==> config.mk <==
export PLATFORM = asap7
export DESIGN_NAME = autorange_ctrl
export DESIGN_NICKNAME = d
export VERILOG_FILES = /design/src/rtl/autorange_ctrl.sv
export SDC_FILE = /design/constraint.sdc
export NUM_CORES = 1
export LEC_CHECK = 0
export BUFFER_PORTS_ARGS = -buffer_cell BUFx2_ASAP7_75t_R
export CAP_MARGIN = 25
export CORE_UTILIZATION = 30
export CORNER = BC
export CTS_CLUSTER_DIAMETER = 30
export DETAILED_ROUTE_END_ITERATION = 10
export HOLD_SLACK_MARGIN = 15.0
export PLACE_DENSITY = 0.52
export SETUP_SLACK_MARGIN = 10.0
export SLEW_MARGIN = 40
export SYNTH_ARGS = -nofsm -noshare
export SYNTH_HDL_FRONTEND = slang
export SYNTH_SLANG_ARGS = --single-unit
==> constraint.sdc <==
# times in ps, capacitances in fF
create_clock -name clock -period 310 [get_ports clock]
set_clock_uncertainty 5 [all_clocks]
set_input_delay 0 -clock clock [delete_from_list [all_inputs] [get_ports clock]]
set_output_delay 0 -clock clock [all_outputs]
set_load 1 [all_outputs]
==> src/rtl/autorange_ctrl.sv <==
// Auto gain-ranging controller: windowed peak-deviation tracking with guarded step requests.
// Optional AUTORANGE_FAST_CLIP_EN: a hard-clip sample ends the window early and forces a down step.
module autorange_ctrl #(
  parameter int SAMPLE_W       = 12,
  parameter int WINDOW         = 256,
  parameter int HI_THRESH      = 1900,
  parameter int LO_THRESH      = 400,
  parameter int SETTLE_SAMPLES = 64
) (
  input  logic                clock,
  input  logic                reset,
  input  logic                sample_valid,
  input  logic [SAMPLE_W-1:0] sample,
  input  logic [3:0]          count_in,
  output logic                toHigh,
  output logic                toLow,
  output logic                enable,
  output logic                settling,
  output logic [SAMPLE_W-2:0] peak_out
);
  localparam int MW  = SAMPLE_W - 1;
  localparam int WCW = $clog2(WINDOW + 1);
  localparam int SCW = $clog2(SETTLE_SAMPLES + 1);
  localparam logic [MW-1:0]  MAG_MAX  = {MW{1'b1}};
  localparam logic [MW-1:0]  HI       = MW'(HI_THRESH);
  localparam logic [MW-1:0]  LO       = MW'(LO_THRESH);
  localparam logic [WCW-1:0] WIN_LAST = WCW'(WINDOW - 1);
  localparam logic [SCW-1:0] SET_LAST = SCW'(SETTLE_SAMPLES - 1);

`ifdef AUTORANGE_FAST_CLIP_EN
  localparam bit FAST_CLIP = 1'b1;
`else
  localparam bit FAST_CLIP = 1'b0;
`endif

  typedef enum logic [1:0] {MEASURE, DECIDE, STEP, SETTLE} state_t;

  state_t         state_q, state_d;
  logic [MW-1:0]  peak_q, peak_d, peak_out_q, peak_out_d;
  logic [WCW-1:0] win_q, win_d;
  logic [SCW-1:0] set_q, set_d;
  logic           clip_q, clip_d;
  logic           dn_q, dn_d;
  logic           en_q, hi_q, lo_q, settling_q;
  logic [MW-1:0]  mag;
  logic           clip_hit;

  // Offset-binary fold: upper half is sample-mid, lower half is (mid-1)-sample.
  always_comb begin
    mag = sample[SAMPLE_W-1] ? sample[MW-1:0] : ~sample[MW-1:0];
  end

  assign clip_hit = FAST_CLIP && ((sample == '0) || (sample == '1));

  always_comb begin
    state_d    = state_q;
    peak_d     = peak_q;
    win_d      = win_q;
    set_d      = set_q;
    clip_d     = clip_q;
    dn_d       = dn_q;
    peak_out_d = peak_out_q;
    case (state_q)
      MEASURE: begin
        if (sample_valid) begin
          if (mag > peak_q) peak_d = mag;
          win_d = win_q + 1'b1;
          if (win_q == WIN_LAST) state_d = DECIDE;
          if (clip_hit) begin
            clip_d  = 1'b1;
            state_d = DECIDE;
          end
        end
      end
      DECIDE: begin
        peak_out_d = clip_q ? MAG_MAX : peak_q;
        // Guards keep the counter within 1..12 so it never hits its latching ends.
        if ((clip_q || peak_q >= HI) && count_in >= 4'd2) begin
          dn_d    = 1'b1;
          state_d = STEP;
        end else if (!clip_q && peak_q < LO && count_in <= 4'd11) begin
          dn_d    = 1'b0;
          state_d = STEP;
        end else begin
          state_d = MEASURE;
          peak_d  = '0;
          win_d   = '0;
          clip_d  = 1'b0;
        end
      end
      STEP: begin
        state_d = SETTLE;
        peak_d  = '0;
        win_d   = '0;
        clip_d  = 1'b0;
        set_d   = '0;
      end
      SETTLE: begin
        if (sample_valid) begin
          set_d = set_q + 1'b1;
          if (set_q == SET_LAST) begin
            state_d = MEASURE;
            set_d   = '0;
          end
        end
      end
      default: state_d = MEASURE;
    endcase
  end

  // Outputs are registered from the next state so they line up with STEP/SETTLE exactly.
  always_ff @(posedge clock) begin
    if (reset) begin
      state_q    <= MEASURE;
      peak_q     <= '0;
      win_q      <= '0;
      set_q      <= '0;
      clip_q     <= 1'b0;
      dn_q       <= 1'b0;
      peak_out_q <= '0;
      en_q       <= 1'b0;
      hi_q       <= 1'b0;
      lo_q       <= 1'b0;
      settling_q <= 1'b0;
    end else begin
      state_q    <= state_d;
      peak_q     <= peak_d;
      win_q      <= win_d;
      set_q      <= set_d;
      clip_q     <= clip_d;
      dn_q       <= dn_d;
      peak_out_q <= peak_out_d;
      en_q       <= (state_d == STEP);
      hi_q       <= (state_d == STEP) && dn_d;
      lo_q       <= (state_d == STEP) && !dn_d;
      settling_q <= (state_d == SETTLE);
    end
  end

  assign enable   = en_q;
  assign toHigh   = hi_q;
  assign toLow    = lo_q;
  assign settling = settling_q;
  assign peak_out = peak_out_q;
endmodule

---- After elaboration in Yosys (flattened, before gate mapping) ----
Index checks and enable logic that the tools add are counted.
cells by class
  add/sub/neg operators ................... 2
  multiply operators ...................... 0
  divide/modulo/power cells ............... 0
  $lt $le $gt $ge ......................... 5
  equality and inequality tests ........... 12
  shift-type cells ........................ 0
  multiplexer cells ....................... 27
  bitwise gates (word level) .............. 1
  reductions and logical operators ........ 16
operators with widths
  cell                    number
  $mux W11                6
  $pmux W11 S3            1
  $mux W9                 3
  $pmux W9 S3             1
  $mux W7                 2
  $pmux W7 S2             1
  $mux W2                 6
  $ge A11 B11 Y1 const B  1
  $gt A11 B11 Y1          1
  $lt A11 B9 Y1 const B   1
  $not A11 Y11            1
  $ne A2 B2 Y1 const B    5
  $add A9 B1 Y9 const B   1
  $eq A9 B8 Y1 const B    1
  $eq A2 B2 Y1 const B    4
  $pmux W2 S4             1
  $add A7 B1 Y7 const B   1
  $eq A7 B6 Y1 const B    1
  $logic_and A1 B1 Y1     5
  $mux W1                 5
  $reduce_and A5 Y1       1
  $ge A4 B2 Y1 const B    1
  $le A4 B4 Y1 const B    1
  $reduce_and A4 Y1       1
  9 further kinds         11
word-level totals
  flip-flop bits (word level) ............. 46
  latch bits .............................. 0
  bits in writable memories ............... 0
  ROM bits ................................ 0
  input bits .............................. 19
  output and inout bits ................... 15
  word-level logic and storage cells ...... 74
  memories kept ........................... 0

---- Longest topological paths before layout ----
Gate-level depths: netlist (run 1).
  depth in word-level cells ............... 8
  mapped depth ............................ 9
  gate-level depth less buffers ........... 7

---- Least setup slack after synthesis (run 1) ----
OpenSTA, ideal clock, no wires.
  kind .................................... reg-to-reg
  from .................................... register peak_q[9]
  to ...................................... register peak_q[10]
  setup time .............................. 15.0 ps
  arrival ................................. 215.7 ps
  setup slack ............................. 74.3 ps
  stages on the path, launching flop included .. 9
  period minus slack after synthesis ...... 235.7 ps
  cells stage by stage .................... DFFHQNx1 > XNOR2x2 > OR3x1 > AOI22x1 > AND5x1 > OR2x2 > BUFx3 > OA211x2 > AO21x2
between the ends
  longest elaborated chain between the ends .. 5
  elaborated cells on any way between the ends .. 11
  those cells by class .................... order compare (3); eq/ne (3); reduce/logical (5)
RTL lines
  item                                                              RTL line  source
  start: declaration                                                39        logic [MW-1:0] peak_q, peak_d, peak_out_q, peak_out_d;
  start signal: assignment                                          127       peak_q <= peak_d;
  $lt A11 B9 Y1 / $ge A11 B11 Y1 (equally long branches)            81, 78
  $logic_and A1 B1 Y1 / $logic_or A1 B1 Y1 (equally long branches)  81, 78
  $logic_and A1 B1 Y1 (on tied branches)                            81, 78
  $ne A2 B2 Y1 (no source line)                                     --
  $reduce_and A5 Y1 (no source line) *                              --
Mark *: on every way between the ends. The rest lies on a longest branch, timed or not.
A chain may end at the register's enable or synchronous reset.

---- Final worst setup path (run 1) ----
  from .................................... register peak_q[9]
  to ...................................... register peak_q[5]
Same word-level chain as after synthesis.

==> flow_summary.yaml, run 1 <==
outcome:
  outcome: "finished, final reports clean"
timing:
  period_share: 0.872
  worstMarginPinSlew_ps: 75.5
  fmax_mhz: 3700
  finalHoldViolations: 0
  setup_ws_ps: 39.8
  fin_setup_tns_ps: 0
  rsz0062_at_grt: "no"
  finalMaxSlewViolations: 0
  max_slew_margin: 0.764
  setup_viol: 0
  period_minus_slack_ps: 270
placement:
  post-dp-hpwl_um: 573
  dp_slack_ps: 41.6
  port_buffers: 32
  place_congestion: 0.538
yosys:
  ys_ff_latch: 44
  syn-num-nets: 345
  synth.distinct_cells: 39
  synth_warnings: 1
  synth-seq-area-share: 0.322
  syn-cell-area_um2: 39.9
  syn-instance-count: 326
  synth-main-ff-cell: "DFFHQNx1"
  synth.avg_cell_area_um2: 0.122
  async_flop_share: 0
layout:
  layout-drive-gt1-share: 0.451
  fillers: 686
  multiInputGateArea_um2: 23.0
  areaGrowthSynthToFinish_pct: 18.5
  diodes: 0
  layout_commonest_cell: "BUFx2"
  final_cell_mix: "BUFx2 (76), INVx1 (52), DFFHQNx1 (44)"
  regArea_um2: 12.8
  layout.nets: 415
global_route:
  grt_first_pass_wirelength_um: 1330
  grt-ovfl-total: 0
  track_usage: 0.0565
  grt_max_degree: 29
  grt_pass1_vias: 2903
clock_tree:
  clk_pin_slew_ps: 19
  htree_levels: 2
  cts_buffer_depth: 2
  cts_inserted_buffers: 5
  post_cts_resized: 0
  clock-sinks: 44
  clkLatencyLatePin_ps: 43
  cts_tree: "done"
  root_buffer: "BUFx4"
worst_setup_path:
  critPathRequiredTime_ps: 347
  crit_path_start_kind: "flop"
  cp_top_family: "simple AND/OR/NAND/NOR gates"
  critical-path-slowest-cell: "DFFHQNx1"
  path_class: "reg -> reg"
  path_buf_inv: 0
  path_cells: "XNOR2x2 > OR3x1 > AOI22x1 > AND5x1 > OR2x2 > NOR2x1 > AO21x2"
  cp.arrival_ps: 308
  slowest_delay_ps: 52
  path_max_fanout: 11
  crit_path_end_kind: "flop"
floorplan:
  initial_utilization: 0.306
  core_area_um2: 130
  num_rows: 42
  fp.dieH_um: 13.5
  ios: 34
  die_x_um: 13.5
  die_area_um2: 183
routing:
  drtPass1Iterations: 3
  ant_nets: 0
  drtIter0Drc: 82
  via_per_inst: 6.23
  post-route-drc-count: 0
  vias: 2984
  routedWlPerCell_um: 1.70
  wl_um: 815
pwr:
  cellPowerDensity_nw_per_um2: 9770
  ir_worst_vdd_v: 0.00219
  leakagePower_nw: 31.3
job:
  maxCapViolCount: 0
hold_path:
  hp-class: "in -> reg"
cell type report:
type | count | share of cell area
sequential | 44 | 0.271
multi-input combinational | 210 | 0.487
tap | 84 | 0.0518
clock inverter | 1 | 0.00154
inverter | 54 | 0.0506
timing repair buffer | 81 | 0.126
clock buffer | 5 | 0.0108
synth_stat cells, types with 6 or more instances:
master,instances,area (µm²)
INVx1,52,2.27
DFFHQNx1,44,12.8
OA211x2,27,3.15
AO21x1,25,2.19
OR3x1,22,1.92
AND3x1,13,1.14
BUFx2,13,0.948
NAND2x1,12,1.05
XNOR2x2,12,1.92
OR2x2,11,0.962
AOI21x1,10,1.17
OA21x2,10,1.02
AO21x2,9,0.919
NOR2x1,7,0.612
OAI21x1,7,0.816
AND2x2,6,0.525
kinds of logic after synthesis:
| group | Yosys count | share of synthesized area |
|---|---|---|
| buf+inv | 72 | 0.101 |
| flops | 44 | 0.322 |
| simple gates | 89 | 0.214 |
| xor+xnor | 21 | 0.0859 |
| fa+ha+maj | 2 | 0.00658 |
| compound gates | 98 | 0.272 |
metal layers:
metal  GRT usage  routed length [µm]  vias up
M2         0.129                 346     1615
M3         0.113                 398      109
M5        0.0120                  14        0
M7             0                   0        -
M6             0                   0        0
M1             -                   -     1244
M4        0.0208                  56       16
worst paths after layout:
kind	start	end	slack, ps	cells after the start
max	peak_q[9]	peak_q[5]	40	7
min	sample_valid	set_q[4]	19	6
max reg2reg	peak_q[9]	peak_q[5]	40	7
min reg2reg	set_q[2]	set_q[2]	36	1
sequential cells by signal (all words and copies together) (netlist names):
signal / cells
settling: 1
enable: 1
state_q: 2
peak_out: 11
peak_q: 11
toLow: 1
toHigh: 1
win_q: 9
set_q: 7
per-stage QoR:
| step | cell area, µm² | power, mW | utilization | hold WS, ps | std cells |
|---|---|---|---|---|---|
| finish | 47.3 | 0.462 | 0.362 | 19.4 | 479 |
| global route | 47.3 | 0.474 | 0.362 | 19.2 | 479 |
| CTS | 47.3 | 0.464 | 0.362 | 17.4 | 479 |
| detailed placement | 43.5 | 0.345 | 0.333 | 25.4 | 429 |
| global placement | 43.5 | 0.345 | 0.333 | 25.2 | 429 |
| floorplan | 39.9 | 0.333 | - | -7.32 | 326 |
power by group:
| group | total [mW] | internal, mW | switching (mW) | leakage, nW |
|---|---|---|---|---|
| clock | 0.113 | 0.0408 | 0.0719 | 0.429 |
| sequential | 0.234 | 0.223 | 0.0108 | 7.23 |
| combinational | 0.115 | 0.0634 | 0.0517 | 23.7 |
tightest hold or removal path: stages:
cell,delay (ps)
BUFx2,10
BUFx2,11
BUFx2,16
OA21x2,20
AO21x1,14
AOI21x1,7
what timing repair did:
action,4_1_cts,5_1_grt
setup endpoints to repair,0,0
setup buffers,0,0
hold endpoints to repair,34,0
hold buffers,44,0
No activity file was read; power rests on OpenSTA's default activity.
==> inputs of run 2 (changes only) <==
==> constraint.sdc (replaced) <==
# times in ps, capacitances in fF
create_clock -name clock -period 330 [get_ports clock]
set_clock_uncertainty 5 [all_clocks]
set_input_delay 0 -clock clock [delete_from_list [all_inputs] [get_ports clock]]
set_output_delay 0 -clock clock [all_outputs]
set_load 1 [all_outputs]
==> run 2 against run 1 <==
- routed wire length rose by 0.12%
- largest power group unchanged
- count of clock-buffer cells in the layout up 1
- sequential share of layout area is 0.075 points lower
- final cell count is 0.21% higher
- critical endpoint is now peak_q[4]
==> flow_summary.yaml, run 2 (synthesis gave the netlist of run 1 again) <==
outcome:
  outcome: "finished, final reports clean"
clock_tree:
  clk_pin_slew_ps: 21
  clock-sinks: 44
  root_buffer: "BUFx4"
  cts_tree: "done"
  post_cts_resized: 0
  cts_buffer_depth: 2
  htree_levels: 2
  cts_inserted_buffers: 5
  post-cts-setup-buffer-count: 0
  clkLatencyLatePin_ps: 43
worst_setup_path:
  path_max_fanout: 11
  slowest_delay_ps: 53
  path_class: "reg -> reg"
  critPathRequiredTime_ps: 368
  crit_path_start_kind: "flop"
  critical-path-slowest-cell: "DFFHQNx1"
  crit_path_end_kind: "flop"
  path_cells: "XNOR2x2 > OR3x1 > AOI22x1 > AND5x1 > OR2x2 > NOR2x1 > AO21x2"
  cp.arrival_ps: 308
routing:
  ant_nets: 0
  vias: 3058
  via_per_inst: 6.37
  post-route-drc-count: 0
  wl_um: 816
  drtIter0Drc: 80
  wl_m2_um: 377
  drtPass1Iterations: 3
  m4_wirelength_um: 42
  routedWlPerCell_um: 1.70
  top_layer: "M5"
  wl_m3_um: 379
placement:
  placed_cell_area_um2: 43.4
  place_congestion: 0.541
  post-dp-hpwl_um: 572
  port_buffers: 32
  dp_slack_ps: 60.1
  placed_cells: 428
floorplan:
  die_x_um: 13.5
  num_rows: 42
  fp.dieH_um: 13.5
  initial_utilization: 0.306
  die_area_um2: 183
  core_area_um2: 130
  ios: 34
pwr:
  seqPwrFrac: 0.487
  swShare: 0.295
  leakagePower_nw: 31.3
  p_int_uw: 317
  pwr-share-clk: 0.271
  p_comb_frac: 0.241
  cellPowerDensity_nw_per_um2: 9490
  ir_worst_vdd_v: 0.00234
  p_switching_uw: 133
timing:
  fmax_mhz: 3710
  finalHoldViolations: 0
  period_minus_slack_ps: 270
  worstMarginPinSlew_ps: 131
  period_share: 0.818
  setup_viol: 0
  setup_ws_ps: 60.2
  fin_hold_ws_ps: 20.2
  rsz0062_at_grt: "no"
  finalMaxSlewViolations: 0
  fin_setup_tns_ps: 0
  max_slew_margin: 0.590
layout:
  final_cell_mix: "BUFx2 (76), INVx1 (52), DFFHQNx1 (44)"
  layout_commonest_cell: "BUFx2"
  layout.nets: 414
  areaGrowthSynthToFinish_pct: 18.9
  layout-drive-gt1-share: 0.452
  diodes: 0
  design_area_um2: 47.4
  final_cells: 480
hold_path:
  hp-class: "in -> reg"
job:
  maxCapViolCount: 0
global_route:
  grt_max_degree: 28
  grt_pass1_vias: 2876
  grt-ovfl-total: 0
  track_usage: 0.0565
  grt_first_pass_wirelength_um: 1320
## run 2: worst paths after layout
check                  from        end  slack, ps  cells after the start
setup / recovery  peak_q[9]  peak_q[4]         60                      7
hold reg to reg    set_q[2]   set_q[2]         35                      1
setup reg to reg  peak_q[9]  peak_q[4]         60                      7
hold / removal    sample[5]  peak_q[5]         20                      6
## run 2: per-stage QoR
stage	utilization	total power, mW
after floorplan	-	0.313
after global placement	0.333	0.323
after detailed placement	0.333	0.324
after CTS	0.363	0.452
after global routing	0.363	0.464
final	0.363	0.450
## run 2: power by group through the flow
stage               Combinational [mW]  Clock (mW)  Sequential, mW
CTS                              0.109       0.124           0.219
global placement                0.0959           0           0.228
floorplan                       0.0878           0           0.225
detailed placement              0.0963           0           0.228
finish                           0.109       0.122           0.219
global route                     0.113       0.130           0.220
## run 2: repair_timing
action | CTS | global route
hold buffers | 44 | 0
endpoints found under the setup margin | 0 | 0
hold endpoints to repair | 32 | 0
## run 2: worst max-delay path, delay by kind of cell, from the launching register on
| kind | cells | cell delay [ps] |
|---|---|---|
| XOR/XNOR | 1 | 33 |
| AO/OA/AOI/OAI | 2 | 50 |
| flip-flops | 1 | 53 |
| AND/OR/NAND/NOR | 4 | 123 |
## run 2: per-layer routing
metal	track usage	vias up
M5	0.0150	0
M4	0.0212	17
M6	0	0
M7	0	-
M3	0.107	94
M2	0.133	1703
M1	-	1244
## run 2: layout make-up
cell class,count,area [µm²]
clock buffers,6,0.627
inverters,54,2.39
well taps,84,2.45
clock inverters,2,0.175
flip-flops and latches,44,12.8
repair buffers,80,5.89
fillers,656,83.0
multi-input cells,210,23.0
==> inputs of run 3 (changes only) <==
==> constraint.sdc (replaced) <==
# times in ps, capacitances in fF
create_clock -name clock -period 270 [get_ports clock]
set_clock_uncertainty 5 [all_clocks]
set_input_delay 0 -clock clock [delete_from_list [all_inputs] [get_ports clock]]
set_output_delay 0 -clock clock [all_outputs]
set_load 1 [all_outputs]
==> run 3 against run 2 <==
- routed wire length increased by 0.12%
- first-iteration DRC count decreased by 30%
- non-clock buffer count increased by 11
- hold slack got worse by 5.0 ps
- critical path type unchanged
- largest cell class unchanged
- largest power group unchanged
==> flow_summary.yaml, run 3 (synthesis gave the netlist of run 1 again) <==
clock_tree:
  cts_buffer_depth: 2
  post-cts-setup-buffer-count: 0
  clock-sinks: 44
  htree_levels: 2
  post_cts_resized: 0
  cts_inserted_buffers: 5
  cts_tree: "done"
  clk_pin_slew_ps: 21
  root_buffer: "BUFx4"
  hold_buffers: 45
  clkLatencyLatePin_ps: 44
routing:
  post-route-drc-count: 0
  wl_um: 817
  drtPass1Iterations: 3
  vias: 3104
  m4_wirelength_um: 51
  ant_nets: 0
  wl_m2_um: 360
  drtIter0Drc: 56
  wl_m3_um: 389
  via_per_inst: 6.32
  routedWlPerCell_um: 1.66
layout:
  layout-drive-gt1-share: 0.467
  regArea_um2: 12.8
  areaGrowthSynthToFinish_pct: 21.2
  layout.nets: 425
  design_area_um2: 48.3
  multiInputGateArea_um2: 23.0
  fillers: 661
  diodes: 0
  final_cell_mix: "BUFx2 (77), INVx1 (52), DFFHQNx1 (44)"
  layout_commonest_cell: "BUFx2"
pwr:
  seqPwrFrac: 0.477
  swShare: 0.294
  p_switching_uw: 164
  ir_worst_vdd_v: 0.00301
  p_comb_frac: 0.254
  cellPowerDensity_nw_per_um2: 11500
  leakagePower_nw: 32.4
  p_int_uw: 393
  power_uw: 556
  pwr-share-clk: 0.269
worst_setup_path:
  critical-path-slowest-cell: "DFFHQNx1"
  cp.arrival_ps: 277
  path_buf_inv: 1
  path_max_fanout: 10
  path_class: "reg -> reg"
  crit_path_end_kind: "flop"
  critPathRequiredTime_ps: 301
  crit_path_start_kind: "flop"
  cp_top_family: "simple AND/OR/NAND/NOR gates"
  slowest_delay_ps: 51
  path_cells: "XNOR2x2 > OR3x1 > AOI22x1 > AND5x1 > OR2x2 > BUFx3 > OA211x2 > AO21x2"
floorplan:
  num_rows: 42
  fp.dieH_um: 13.5
  core_area_um2: 130
  ios: 34
  die_x_um: 13.5
  die_area_um2: 183
  initial_utilization: 0.306
placement:
  dp_slack_ps: 23.2
  post-dp-hpwl_um: 579
  place_congestion: 0.548
  placed_cell_area_um2: 44.3
  port_buffers: 32
timing:
  setup_viol: 0
  finalHoldViolations: 0
  worstMarginPinSlew_ps: 135
  rsz0062_at_grt: "no"
  setup_ws_ps: 23.6
  fin_setup_tns_ps: 0
  max_slew_margin: 0.579
  period_share: 0.913
  finalMaxSlewViolations: 0
  period_minus_slack_ps: 246
  fmax_mhz: 4060
global_route:
  grt_max_degree: 30
  grt_first_pass_wirelength_um: 1300
  grt_pass1_vias: 2942
  grt-ovfl-total: 0
  track_usage: 0.0555
outcome:
  outcome: "finished, final reports clean"
hold_path:
  hp-class: "in -> reg"
job:
  maxCapViolCount: 0
==> run 3: cell types whose count changed in the layout (fill, tap and decap cells not counted) <==
| cell | before | now |
|---|---|---|
| BUFx3 | 4 | 14 |
| BUFx2 | 76 | 77 |
==> run 3: final timing paths <==
path              start         to  slack (ps)  cells after the start
max          peak_q[10]  peak_q[7]          24                      8
min           sample[9]  peak_q[9]          15                      6
max reg2reg  peak_q[10]  peak_q[7]          24                      8
min reg2reg    set_q[2]   set_q[2]          35                      1
==> run 3: layer usage <==
layer / vias up / track usage / part of all wire
M1: 1267 / - / -
M2: 1707 / 0.125 / 0.44
M3: 113 / 0.112 / 0.48
M4: 17 / 0.0190 / 0.062
M5: 0 / 0.0132 / 0.020
M6: 0 / 0 / 0
M7: - / 0 / 0
==> run 3: final cells by class <==
class                           count  share of cell area
Multi-Input combinational cell    210               0.476
Clock inverter                      2             0.00362
Tap cell                           84              0.0507
Clock buffer                        6              0.0130
Timing Repair Buffer               91               0.141
Inverter                           54              0.0495
Sequential cell                    44               0.265
==> run 3: stage by stage <==
step / utilization / instances / hold slack [ps]
global route: 0.371 / 491 / 15.5
floorplan: - / 326 / -7.32
detailed placement: 0.339 / 438 / 35.1
global placement: 0.339 / 438 / 35.0
CTS: 0.371 / 491 / 15.0
finish: 0.371 / 491 / 15.3
==> run 3: worst min-delay path, stage by stage <==
cell	delay, ps
BUFx2	10
BUFx2	15
BUFx2	14
XOR2x2	16
OR5x1	16
OAI21x1	5
==> run 3: power by group through the flow <==
stage | combinational (mW) | sequential [mW] | clock, mW
floorplan | 0.107 | 0.275 | 0
global placement | 0.127 | 0.275 | 0
detailed placement | 0.127 | 0.275 | 0
CTS | 0.142 | 0.266 | 0.152
global route | 0.147 | 0.266 | 0.159
finish | 0.141 | 0.265 | 0.150
